`src/rtl/ahb3lite_pkg.sv`:
```
// Shared AHB3-Lite encodings plus the APB PPROT and byte-strobe helpers
// used by the AHB-to-APB bridge.
package ahb3lite_pkg;

    localparam logic [1:0] HTRANS_IDLE   = 2'b00;
    localparam logic [1:0] HTRANS_BUSY   = 2'b01;
    localparam logic [1:0] HTRANS_NONSEQ = 2'b10;
    localparam logic [1:0] HTRANS_SEQ    = 2'b11;

    localparam logic [2:0] HSIZE_BYTE  = 3'b000;
    localparam logic [2:0] HSIZE_HWORD = 3'b001;
    localparam logic [2:0] HSIZE_WORD  = 3'b010;
    localparam logic [2:0] HSIZE_DWORD = 3'b011;

    localparam logic HRESP_OKAY  = 1'b0;
    localparam logic HRESP_ERROR = 1'b1;

    localparam logic [2:0] PPROT_PRIVILEGED  = 3'b001;
    localparam logic [2:0] PPROT_NONSECURE   = 3'b010;
    localparam logic [2:0] PPROT_INSTRUCTION = 3'b100;

    // Byte lanes touched by an access; the offset is aligned down to the
    // transfer size and wrapped to the bus width (4 or 8 bytes).
    function automatic logic [7:0] apb_pstrb(input logic [2:0]  hsize,
                                             input logic [2:0]  haddr_lsbs,
                                             input int unsigned data_bytes);
        logic [7:0] lanes;
        logic [2:0] align;
        logic [2:0] offs;
        case (hsize)
            HSIZE_BYTE:  begin lanes = 8'h01; align = 3'b111; end
            HSIZE_HWORD: begin lanes = 8'h03; align = 3'b110; end
            HSIZE_WORD:  begin lanes = 8'h0F; align = 3'b100; end
            HSIZE_DWORD: begin lanes = 8'hFF; align = 3'b000; end
            default:     begin lanes = 8'h00; align = 3'b000; end
        endcase
        offs = haddr_lsbs & align;
        if (data_bytes < 8) begin
            offs[2] = 1'b0;
        end
        return lanes << offs;
    endfunction

endpackage

```
`src/rtl/ahb3lite_apb_bridge.sv`:
```
// AHB3-Lite slave to APB4 master bridge: one APB setup/access per accepted
// AHB transfer, with AHB wait states until the completer answers.
module ahb3lite_apb_bridge
    import ahb3lite_pkg::*;
#(
    parameter int HADDR_SIZE = 32,
    parameter int HDATA_SIZE = 32,
    parameter int PADDR_SIZE = 8
) (
    input  logic                    HCLK,
    input  logic                    HRESETn,
    input  logic                    HSEL,
    input  logic [HADDR_SIZE-1:0]   HADDR,
    input  logic [HDATA_SIZE-1:0]   HWDATA,
    input  logic                    HWRITE,
    input  logic [2:0]              HSIZE,
    input  logic [2:0]              HBURST,
    input  logic [3:0]              HPROT,
    input  logic [1:0]              HTRANS,
    input  logic                    HMASTLOCK,
    input  logic                    HREADY,
    output logic [HDATA_SIZE-1:0]   HRDATA,
    output logic                    HREADYOUT,
    output logic                    HRESP,
    output logic                    PSEL,
    output logic                    PENABLE,
    output logic [2:0]              PPROT,
    output logic                    PWRITE,
    output logic [PADDR_SIZE-1:0]   PADDR,
    output logic [HDATA_SIZE-1:0]   PWDATA,
    output logic [HDATA_SIZE/8-1:0] PSTRB,
    input  logic [HDATA_SIZE-1:0]   PRDATA,
    input  logic                    PREADY,
    input  logic                    PSLVERR
);

    localparam int         STRB_W   = HDATA_SIZE / 8;
    localparam logic [2:0] SIZE_MAX = (HDATA_SIZE == 64) ? HSIZE_DWORD : HSIZE_WORD;

    localparam logic [2:0] ST_IDLE   = 3'd0;
    localparam logic [2:0] ST_DATA   = 3'd1;
    localparam logic [2:0] ST_SETUP  = 3'd2;
    localparam logic [2:0] ST_ACCESS = 3'd3;
    localparam logic [2:0] ST_DONE   = 3'd4;
    localparam logic [2:0] ST_ERR1   = 3'd5;
    localparam logic [2:0] ST_ERR2   = 3'd6;

    logic [2:0]            state_q, state_d;
    logic [2:0]            hsize_q;
    logic [HDATA_SIZE-1:0] hrdata_q;
    logic                  hreadyout_q, hresp_q;
    logic                  psel_q, penable_q, pwrite_q;
    logic [2:0]            pprot_q;
    logic [PADDR_SIZE-1:0] paddr_q;
    logic [HDATA_SIZE-1:0] pwdata_q;
    logic [STRB_W-1:0]     pstrb_q, pstrb_d;
    logic                  accept;
    logic                  unused_inputs;

    assign unused_inputs = &{1'b0, HBURST, HMASTLOCK, HPROT[3:2], HTRANS[0],
                             HADDR[HADDR_SIZE-1:PADDR_SIZE]};

    // New address phases are only taken while the bridge is driving HREADYOUT high.
    assign accept = HSEL && HREADY && HTRANS[1]
                    && (state_q == ST_IDLE || state_q == ST_DONE || state_q == ST_ERR2);

    always_comb begin
        state_d = state_q;
        case (state_q)
            ST_IDLE, ST_DONE, ST_ERR2: state_d = accept ? ST_DATA : ST_IDLE;
            ST_DATA:                   state_d = (hsize_q > SIZE_MAX) ? ST_ERR1 : ST_SETUP;
            ST_SETUP:                  state_d = ST_ACCESS;
            ST_ACCESS: begin
                if (PREADY) begin
                    state_d = PSLVERR ? ST_ERR1 : ST_DONE;
                end
            end
            ST_ERR1:                   state_d = ST_ERR2;
            default:                   state_d = ST_IDLE;
        endcase
    end

    always_comb begin
        pstrb_d = pwrite_q ? STRB_W'(apb_pstrb(hsize_q, paddr_q[2:0], STRB_W)) : '0;
    end

    always_ff @(posedge HCLK) begin
        if (!HRESETn) begin
            state_q     <= ST_IDLE;
            hsize_q     <= HSIZE_BYTE;
            hrdata_q    <= '0;
            hreadyout_q <= 1'b1;
            hresp_q     <= HRESP_OKAY;
            psel_q      <= 1'b0;
            penable_q   <= 1'b0;
            pwrite_q    <= 1'b0;
            pprot_q     <= '0;
            paddr_q     <= '0;
            pwdata_q    <= '0;
            pstrb_q     <= '0;
        end else begin
            state_q     <= state_d;
            // Handshake outputs are registered copies of what the next state drives.
            hreadyout_q <= (state_d == ST_IDLE) || (state_d == ST_DONE) || (state_d == ST_ERR2);
            hresp_q     <= (state_d == ST_ERR1) || (state_d == ST_ERR2);
            psel_q      <= (state_d == ST_SETUP) || (state_d == ST_ACCESS);
            penable_q   <= (state_d == ST_ACCESS);

            if (accept) begin
                paddr_q  <= HADDR[PADDR_SIZE-1:0];
                pwrite_q <= HWRITE;
                hsize_q  <= HSIZE;
                pprot_q  <= {~HPROT[0], 1'b0, HPROT[1]};
            end

            if (state_q == ST_DATA) begin
                pwdata_q <= HWDATA;
                pstrb_q  <= pstrb_d;
            end

            if (state_q == ST_ACCESS && PREADY && !PSLVERR && !pwrite_q) begin
                hrdata_q <= PRDATA;
            end
        end
    end

    assign HRDATA    = hrdata_q;
    assign HREADYOUT = hreadyout_q;
    assign HRESP     = hresp_q;
    assign PSEL      = psel_q;
    assign PENABLE   = penable_q;
    assign PPROT     = pprot_q;
    assign PWRITE    = pwrite_q;
    assign PADDR     = paddr_q;
    assign PWDATA    = pwdata_q;
    assign PSTRB     = pstrb_q;

endmodule

```
`config.mk`:
```
export PLATFORM = ihp-sg13g2
export DESIGN_NAME = ahb3lite_apb_bridge
export DESIGN_NICKNAME = d
export VERILOG_FILES = /design/src/rtl/ahb3lite_pkg.sv /design/src/rtl/ahb3lite_apb_bridge.sv
export SDC_FILE = /design/constraint.sdc
export NUM_CORES = 1
export LEC_CHECK = 0
export BUFFER_PORTS_ARGS = -buffer_cell sg13g2_buf_2
export CORE_AREA = 18 18 149 152
export CTS_CLUSTER_DIAMETER = 200
export DETAILED_ROUTE_END_ITERATION = 16
export DIE_AREA = 0 0 167 170
export PLACE_DENSITY = 0.8
export SLEW_MARGIN = 20
export SYNTH_ARGS = -nofsm -noshare
export SYNTH_HDL_FRONTEND = slang
export SYNTH_SLANG_ARGS = --single-unit
```
`constraint.sdc`:
```
create_clock -name HCLK -period 0.94 [get_ports HCLK]
set_input_delay 0.282 -clock HCLK [delete_from_list [all_inputs] [get_ports HCLK]]
set_output_delay 0.282 -clock HCLK [all_outputs]
set_load 0.005 [all_outputs]
```
# Word level (Yosys, flattened, before mapping)
# Cells that the tools add are included.
op_classes:
  magnitude_cmp: 1
  n_eq_ne: 14
  shift: 1
  muxes: 8
  n_bitwise: 2
  reduce_logical: 18
ops:
  columns: ["operator", "count"]
  rows:
  - ["$pmux 8 s4", 1]
  - ["$eq 3x2->1 const B", 6]
  - ["$eq 3x3->1 const B", 6]
  - ["$pmux 3 s5", 1]
  - ["$logic_not 3->1", 3]
  - ["$shl 8x2->4", 1]
  - ["$eq 3x1->1 const B", 2]
  - ["$logic_and 1x1->1", 6]
  - ["$logic_or 1x1->1", 6]
  - ["$mux 3", 2]
  - ["$pmux 2 s3", 1]
  - ["$mux 4", 1]
  - ["$gt 3x2->1 const B", 1]
  - ["$reduce_or 3->1", 1]
  - ["$and 2x2->2", 1]
  - ["$logic_not 1->1", 2]
  - ["$mux 1", 2]
  - ["$not 1->1", 1]
totals:
  register_bits: 89
  in_bits: 116
  output_inout_bits: 84
  wordCells: 56

# Depth between registers and ports, before layout
# Gate-level depths: netlist of the first run.
depth:
  depth_word: 9
  mapped_depth: 7

# Worst setup path after synthesis of the first run
# No wires, ideal clock.
synth_path:
  kind: "input to register"
  start: "input HREADY"
  end: "register paddr_q[1] (netlist: PADDR[1])"
  setup_ns: 0.126
  t_arrival_ns: 0.843
  required_time_ns: 0.814
  path_slack_ns: -0.029
  cell_stages: 5
  path_buffers: 1
  cell_sequence: "inv_1 -> nor4_2 -> buf_8 -> nand2b_1 -> a21oi_2"
synth_via:
  elab_chain_cells: 3
synth_lines:
  columns: ["item", "line_no", "source"]
  rows:
  - ["start: declaration", "ahb3lite_apb_bridge.sv:21", "input logic HREADY,"]
  - ["$logic_and 1x1->1 (2 in a row)", "ahb3lite_apb_bridge.sv:64", "assign accept = HSEL && HREADY && HTRANS[1]"]
  - ["$logic_and 1x1->1", "ahb3lite_apb_bridge.sv:65", "&& (state_q == ST_IDLE || state_q == ST_DONE || state_q == ST_ERR2);"]
  - ["end signal: assignment", "ahb3lite_apb_bridge.sv:110", "paddr_q <= HADDR[PADDR_SIZE-1:0];"]
  - ["end: declaration", "ahb3lite_apb_bridge.sv:54", "logic [PADDR_SIZE-1:0] paddr_q;"]
# Every way passes these cells.
# A chain may end at the register's enable or synchronous reset.

# Worst setup path after layout of the first run
layout_path:
  start: "register state_q[2]"
  end: "register pprot_q[0] (netlist: PPROT[0])"
layout_via:
  elab_chain_cells: 4
  elab_cells_between_ends: 6
  classes_between: "eq/ne: 2; reduce/logical: 4"
layout_lines:
  columns: ["item", "line_no", "source"]
  rows:
  - ["start: declaration", "ahb3lite_apb_bridge.sv:48", "logic [2:0] state_q, state_d;"]
  - ["start signal: assignment", "ahb3lite_apb_bridge.sv:102", "state_q <= state_d;"]
  - ["$eq 3x3->1 or $logic_not 3->1 (tied branches)", "ahb3lite_apb_bridge.sv:65", null]
  - ["$logic_or 1x1->1", "ahb3lite_apb_bridge.sv:65", null]
  - ["$logic_or 1x1->1 (*)", "ahb3lite_apb_bridge.sv:65", null]
  - ["$logic_and 1x1->1 (*)", "ahb3lite_apb_bridge.sv:65", null]
  - ["end signal: assignment", "ahb3lite_apb_bridge.sv:113", "pprot_q <= {~HPROT[0], 1'b0, HPROT[1]};"]
  - ["end: declaration", "ahb3lite_apb_bridge.sv:53", "logic [2:0] pprot_q;"]
# Mark *: on every way between the ends. The rest lies on a longest branch, timed or not.

==> reports/metrics.cfg, run 1 <==
[status]
status=complete, but fails checks
violations=max-fanout violations, negative setup slack

[final_layout]
fin_nets=845
area_growth_pct=54.4
layout_commonest_cell=buf_2
finish.utilization_pct=64.2
drive_gt1_share_pct=44.5
final_cells=742
final_area_um2=11100
nFillCells=872
multi_input_area_um2=2690
num_antenna_cells=0
ff_latch_area_um2=4390
layout_common_cells=176 x buf_2, 89 x tiehi, 70 x dfrbpq_1, 70 x nand2_1, 51 x a21oi_1

[timing]
min_period_over_period_pct=104
finalWorstSetupSlack_ps=-39.8
hold_viol_final=0
whs_ps=109
period_needed_ps=980
tns_ps=-890
fin_skew_ps=4.91
rsz0062_at_grt=yes
slew_headroom_pct=92.5
report.final.slew_viol_count=0
drv_fanout=1
fmax_mhz=1020
setup_violations=46
worst_slew_pin_slew_ps=189

[die]
fp-row-count=35
die_w_um=167
die_h_um=170
tap-cell-count=0
die_area_um2=28400
core_area_um2=17300
start_util_pct=41.6
num_io_pins=200

[clock_tree]
clockRootBuffer=buf_4
cts_htree_levels=4
clk_latency_ps=330
cts_tree=done
clock-sinks=89
clk_pin_slew_worst_paths_ps=40
numCtsBuffers=17
cts_max_path_buffers=2
cts_hold_buffers=0

[synth]
yosys.cell_types.count=27
yosys.area.top_type=dfrbpq_1
yosysSeqAreaShare_pct=60.7
netlist_instances=403
ys_ff_latch=89
synth.avg_cell_area_um2=17.8
synth_warnings=1
synth_top_cell_area_share_pct=60.7
synthFlopType=dfrbpq_1
netlist_area_um2=7180
synth.top_cells.by_area=dfrbpq_1 61%, nand2_1 11%, a21oi_1 10%, nand2b_1 6.2%, buf_8 3.6%

[drt]
routedWlPerCell_um=23.2
metal2_length_um=9670
dr.pass1.iters=4
final_antenna_net_count=0
dr_wl_metal3_um=7410
vias_per_cell=4.85
dr.first_iter.drc_count=119
wl_um=17200
vias=3601
wl_metal4_um=119
drc=0

[critical_path]
end_kind=flip-flop
path_max_fanout=6
cp-startpoint=state_q[2]
r2r-end=PPROT[0]
ff2ff_setup_slack_ps=-40
crit_type=flip-flop to flip-flop
reg2regPathDepth=7
arrival_ps=1190
reg2reg_from=state_q[2]
cp-start-kind=flip-flop
cp.required_ps=1150

[min_path]
hold_start=PRDATA[26]
hp-class=input port to flip-flop
whs_path_depth=3
hold_end=HRDATA[26]

[pwr]
power_mw=8.30
irDropWorstVdd_mv=9.91
power.leakage_nw=470
p_per_area_nw_per_um2=749

[global_routing]
grt_start_max_net_pins=17
grt_overflow=0
track_usage_pct=7.92
antenna_found_initial=0
grt_pass1_wl_um=25400
grt_pass1_vias=3866

[placement]
dp.final_hpwl_um=13300
dpl-instance-area_um2=9760
port-buffer-count=167
dp_worst_setup_slack_ps=-206
dp.cells=691
place_congestion=0.582

[flow_run]
max-cap-violations=0

-- flip-flops by register name, summed over array words and instances, names as in the netlist, 2 cells and up --
signal and flops:
PADDR 8, HRDATA 32, PWDATA 32, PPROT 2, PSTRB 4, state_q 3
hsize_q 3
-- power by group --
group | switching (mW) | internal, mW
registers | 0.0351 | 5.24
logic | 0.293 | 0.333
clock network | 0.993 | 1.40
total | 1.32 | 6.98
-- how the worst max path moves through the flow --
stage	endpoint	slack [ps]
3_3_place_gp	HRDATA[0]	-150
2_1_floorplan	PADDR[1]	-10
5_1_grt	HRDATA[25]	-120
6_report	PPROT[0]	-40
4_1_cts	PWRITE	-40
3_5_place_dp	HRDATA[13]	-210
-- Yosys cell counts (2+ instances only) --
master	number
buf_2	7
dfrbpq_1	89
nor4_2	2
buf_8	11
a21o_1	4
a22oi_1	5
nand2b_1	49
nor2_1	8
nand2_1	113
buf_1	10
inv_1	7
a21oi_1	79
o21ai_1	5
-- area by class of cell --
cell class                      instances  share of cell area [%]
Sequential cell                        89                    39.6
Timing Repair Buffer                  247                    25.3
Multi-Input combinational cell        277                    24.3
Tie cell                               90                    5.89
Clock buffer                           25                    4.06
Inverter                                7                   0.458
Clock inverter                          7                   0.344
-- cell families after synthesis --
| group | Yosys count | share of synthesized area, % |
|---|---|---|
| buffers and inverters | 35 | 6.04 |
| AO/OA/AOI/OAI | 95 | 12.5 |
| other | 2 | 0.202 |
| flip-flops | 89 | 60.7 |
| AND/OR/NAND/NOR | 182 | 20.6 |
-- critical path, stage by stage, from the launching register on --
cell and delay [ps]:
dfrbpq_1 180, buf_2 80, nor2b_2 40, nor4_2 170
buf_4 170, buf_8 90, nand2b_1 80, a21oi_2 50
-- per-layer routing --
layer,vias up,part of all wire [%],global-route usage [%]
Metal4,0,0.69,0
Metal2,1618,56,20.1
Metal3,20,43,12.6
Metal5,-,0,0
Metal1,1963,-,-
-- timing repair --
action                                  4_1_cts  5_1_grt
setup buffers                                 8       13
gates resized for setup                      72       51
pin swaps                                    25       24
endpoints found under the setup margin       71       95
gates cloned                                  0        0
hold endpoints to repair                      0        0
No activity file was read; power rests on OpenSTA's default activity.
==> run 2, diff against run 1 <==
SKIP_CTS_REPAIR_TIMING = 1   (was not set)
==> run 2 against run 1 <==
  * The flow still finishes with violations (max-fanout violations, negative setup slack)
  * Clock skew barely moved
  * First-iteration DRC count up 27%
  * Via count barely moved
  * Combinational power increased by 10%
  * Count of clock-buffer cells in the layout is the same
  * Non-clock buffer count fell by 1
  * Critical path depth decreased by 1
==> reports/metrics.cfg, run 2 (synthesis results as in run 1) <==
[placement]
place_congestion=0.582  ; unchanged
dpl-instance-area_um2=9760  ; unchanged
dp.final_hpwl_um=13300  ; unchanged
port-buffer-count=167  ; unchanged

[drt]
metal2_length_um=9750  ; +0.83%
routedWlPerCell_um=23.3  ; +0.36%
wl_metal4_um=116  ; -2.5%
vias_per_cell=4.86  ; +0.22%
wl_um=17200  ; +0.22%
vias=3604  ; +0.083%
dr.pass1.iters=4  ; unchanged
dr.first_iter.drc_count=151  ; +27%
drc=0  ; unchanged
highest_layer=Metal4
dr_wl_metal3_um=7370  ; -0.53%
final_antenna_net_count=0  ; unchanged

[timing]
drv_fanout=1  ; unchanged
worst_slew_pin_slew_ps=196  ; +7.03 ps
report.final.slew_viol_count=0  ; unchanged
setup_violations=44  ; -4.3%
fin_skew_ps=4.99  ; +0.0826 ps
hold_viol_final=0  ; unchanged
fmax_mhz=1020  ; -0.40%
finalWorstSetupSlack_ps=-43.7  ; -3.96 ps
period_needed_ps=984  ; +3.96 ps
min_period_over_period_pct=105  ; +0.42 points
whs_ps=111  ; +2.41 ps
rsz0062_at_grt=yes
slew_headroom_pct=92.2  ; -0.28 points

[critical_path]
ff2ff_setup_slack_ps=-40  ; about the same
reg2regPathDepth=6  ; -1
endpoint=HRDATA[17]
r2r-end=HRDATA[17]
cp-startpoint=state_q[0]
cp-start-kind=flip-flop
cp.required_ps=1150  ; about the same
crit_type=flip-flop to flip-flop
end_kind=flip-flop
reg2reg_from=state_q[0]
arrival_ps=1200  ; about the same
path_max_fanout=8  ; +2

[clock_tree]
numCtsBuffers=17  ; unchanged
clk_pin_slew_worst_paths_ps=40  ; about the same
cts_tree=done
cts_htree_levels=4  ; unchanged
clock-sinks=89  ; unchanged
cts_max_path_buffers=2  ; unchanged
clk_latency_ps=330  ; about the same
clockRootBuffer=buf_4

[min_path]
hold_start=PRDATA[26]
whs_path_depth=3  ; unchanged
hp-class=input port to flip-flop

[final_layout]
layout_commonest_cell=buf_2
drive_gt1_share_pct=49.9  ; +5.5 points
finish.utilization_pct=64.8  ; +0.58 points
fin_nets=844  ; -0.12%
ff_latch_area_um2=4410  ; +0.29%
num_antenna_cells=0  ; unchanged
layout_common_cells=183 x buf_2, 89 x tiehi, 67 x nand2_2
nFillCells=863  ; -1.0%
final_area_um2=11200  ; +0.90%
multi_input_area_um2=2810  ; +4.2%
area_growth_pct=55.8

[global_routing]
track_usage_pct=7.63  ; -0.29 points
antenna_found_initial=0  ; unchanged
grt_pass1_vias=3775  ; -2.4%
grt_pass1_wl_um=24500  ; -3.5%
grt_overflow=0  ; unchanged
grt_start_max_net_pins=17  ; unchanged

[die]
start_util_pct=41.6  ; unchanged
tap-cell-count=0  ; unchanged
num_io_pins=200  ; unchanged
die_area_um2=28400  ; unchanged
die_w_um=167  ; unchanged
core_area_um2=17300  ; unchanged
die_h_um=170  ; unchanged
fp-row-count=35  ; unchanged

[flow_run]
max-cap-violations=0  ; unchanged

[pwr]
p_per_area_nw_per_um2=749  ; about the same
irDropWorstVdd_mv=8.82  ; -11%
power.leakage_nw=464  ; -1.2%

[status]
violations=max-fanout violations, negative setup slack
status=complete, but fails checks

[run 2: changes by cell type in the layout (fill, tap and decap cells not counted), sizes merged]
cell  previous run  this run
buf            272       271
[run 2: per-stage QoR]
step,total power [mW],cells,setup TNS (ps),setup slack [ps]
final,8.38,741,-929,-43.7
after floorplan,5.55,491,-52.6,-13.3
after CTS,8.27,723,-2860,-107
after global routing,8.64,741,-4830,-119
after detailed placement,5.86,691,-6400,-206
after global placement,5.84,691,-5230,-153
[run 2: final cells by class]
cell class	count	share of cell area [%]
Tie cell	90	5.84
Clock buffer	25	4.02
Timing Repair Buffer	246	24.8
Clock inverter	7	0.341
Inverter	7	0.470
Multi-Input combinational cell	277	25.1
Sequential cell	89	39.4
[run 2: power by group]
group / total (mW) / switching (mW) / internal (mW)
sequential: 5.29 / 0.0384 / 5.25
clock: 2.40 / 1.00 / 1.40
combinational: 0.691 / 0.318 / 0.373
[run 2: how the worst min path moves through the flow]
stage | end | slack [ps]
floorplan | PADDR[6] | 280
global placement | PWDATA[27] | 280
detailed placement | PWDATA[19] | 290
CTS | HRDATA[27] | 100
global route | PWDATA[25] | 80
finish | HRDATA[26] | 110
[run 2: worst max-delay path, stage by stage, from the launching register on]
cell and delay (ps):
dfrbpq_2 210, nand2_2 60, nor4_2 200, buf_8 150, buf_2 100, nand2b_1 80, a21oi_1 60
[run 2: layer usage]
metal | up-vias | global-route usage [%]
Metal1 | 1961 | -
Metal3 | 33 | 12.4
Metal4 | 0 | 0
Metal5 | - | 0
Metal2 | 1610 | 19.0
==> run 3, diff against run 2 <==
CORE_AREA = 20 20 151 154   (was 18 18 149 152)
DIE_AREA = 0 0 171 174   (was 0 0 167 170)
==> run 3 against run 2 <==
  * The flow still finishes with violations (max-fanout violations, negative setup slack)
  * Worst hold slack improved by 1.4 ps
  * Combinational power is 2% lower
  * Via count grew 0.55%
  * Clock skew grew 1.2 ps
  * First-iteration DRC count is 11% lower
  * Sequential power about the same
  * Global-route usage fell by 0.22 points
  * Die area is 4.8% higher
  * Maximum frequency down 0.43%
  * Largest power group unchanged
==> reports/metrics.cfg, run 3 (synthesis results as in run 1) <==
[clock_tree]
cts_max_path_buffers=2  ; unchanged
cts_htree_levels=4  ; unchanged
clock-sinks=89  ; unchanged
numCtsBuffers=17  ; unchanged
clk_pin_slew_worst_paths_ps=40  ; about the same
clk_latency_ps=330  ; about the same
clockRootBuffer=buf_4
cts_tree=done

[drt]
drc=0  ; unchanged
dr_wl_metal3_um=7940  ; +7.7%
metal2_length_um=10500  ; +7.9%
vias=3624  ; +0.55%
dr.pass1.iters=4  ; unchanged
routedWlPerCell_um=25.3  ; +8.7%
wl_um=18600  ; +7.9%
vias_per_cell=4.92  ; +1.2%
wl_metal4_um=146  ; +26%
dr.first_iter.drc_count=135  ; -11%
final_antenna_net_count=0  ; unchanged

[pwr]
seq_power_share_pct=63.1  ; about the same
power.share.switching_pct=16.4  ; +0.19 points
pwr-share-comb_pct=8.1  ; about the same
p_sw_mw=1.37  ; +1.1%
power_mw=8.38  ; about the same
internal_power_mw=7.00  ; -0.31%
irDropWorstVdd_mv=13.1  ; +48%
p_per_area_nw_per_um2=745  ; -0.61%
power_frac_clock_pct=28.8  ; about the same
power.leakage_nw=436  ; -6.1%

[critical_path]
ff2ff_setup_slack_ps=-50  ; about the same
cp.required_ps=1140  ; about the same
end_kind=flip-flop
crit_type=flip-flop to flip-flop
reg2regPathDepth=7  ; +1
reg2reg_from=state_q[0]
r2r-end=HRDATA[11]
arrival_ps=1180  ; -20 ps
cp-start-kind=flip-flop
path_max_fanout=4  ; -4

[global_routing]
track_usage_pct=7.41  ; -0.22 points
grt_pass1_vias=3768  ; -0.19%
grt_pass1_wl_um=24900  ; +1.9%
grt_start_max_net_pins=17  ; unchanged
antenna_found_initial=0  ; unchanged
grt_overflow=0  ; unchanged

[die]
num_io_pins=200  ; unchanged
die_area_um2=29800  ; +4.8%
tap-cell-count=0  ; unchanged
fp-row-count=34  ; -2.9%
start_util_pct=42.8  ; +1.2 points
die_h_um=174  ; +2.4%
core_area_um2=16800  ; -2.9%
die_w_um=171  ; +2.4%

[timing]
drv_fanout=1  ; unchanged
finalWorstSetupSlack_ps=-48.0  ; -4.30 ps
rsz0062_at_grt=yes
fin_skew_ps=6.20  ; +1.21 ps
period_needed_ps=988  ; +4.30 ps
min_period_over_period_pct=105  ; +0.46 points
whs_ps=113  ; +1.39 ps
worst_slew_pin_slew_ps=270  ; +74.1 ps
report.final.slew_viol_count=0  ; unchanged
slew_headroom_pct=89.2  ; -3.0 points
tns_ps=-1070  ; -141 ps
fmax_mhz=1010  ; -0.43%
setup_violations=53  ; +20%
hold_viol_final=0  ; unchanged

[status]
violations=max-fanout violations, negative setup slack
status=complete, but fails checks

[final_layout]
area_growth_pct=56.6
drive_gt1_share_pct=51.0  ; +1.0 points
nFillCells=788  ; -8.7%
num_antenna_cells=0  ; unchanged
ff_latch_area_um2=4410  ; about the same
multi_input_area_um2=2890  ; +2.8%
layout_common_cells=178 x buf_2, 89 x tiehi, 64 x dfrbpq_1
finish.utilization_pct=67.0  ; +2.3 points
final_area_um2=11200  ; +0.54%
fin_nets=839  ; -0.59%
layout_commonest_cell=buf_2
final_cells=736  ; -0.67%

[placement]
dpl-instance-area_um2=9660  ; -1.1%
port-buffer-count=167  ; unchanged
dp.final_hpwl_um=14000  ; +5.1%
place_congestion=0.589  ; +1.3%
dp.cells=693  ; +0.29%
dp_worst_setup_slack_ps=-194  ; +12.8 ps

[min_path]
hp-class=input port to flip-flop
hold_start=HRESETn
hold_end=HREADYOUT
whs_path_depth=2  ; -1

[flow_run]
max-cap-violations=0  ; unchanged

==> run 3: cell types whose count changed in the layout (fill, tap and decap cells not counted), sizes merged <==
| cell | change |
|---|---|
| buf | -5 |
==> run 3: cell type report <==
cell class                 instances  share of cell area, %
tie                               90                   5.81
multi-input combinational        277                   25.7
sequential                        89                   39.2
inverter                           7                  0.452
timing repair buffer             241                   24.6
clock inverter                     7                  0.339
clock buffer                      25                   4.00
==> run 3: how the worst max path moves through the flow <==
stage               startpoint         end
floorplan           state_q[2]    PADDR[1]
global placement        PREADY  HRDATA[22]
detailed placement      PREADY  HRDATA[12]
CTS                 state_q[1]  HRDATA[12]
global route        state_q[1]  PWDATA[13]
finish              state_q[0]  HRDATA[11]
==> run 3: worst max-delay path, stage by stage, from the launching register on <==
cell and delay [ps]:
dfrbpq_2 210, nand2_2 60, nor4_2 130, buf_2 140, buf_8 100, buf_1 80, nand2_1 60, a21oi_1 80
==> run 3: layer usage <==
metal,GRT usage [%],share of wire [%]
Metal5,0,0
Metal4,0,0.78
Metal3,12.2,43
Metal2,18.0,57
==> run 3: power groups by stage <==
stage                     combinational, mW  clock (mW)  sequential, mW
final                                 0.679        2.41            5.29
after global routing                  0.731        2.60            5.29
after CTS                             0.523        2.46            5.27
after detailed placement              0.521           0            5.33
after global placement                0.505           0            5.32
after floorplan                       0.220           0            5.32
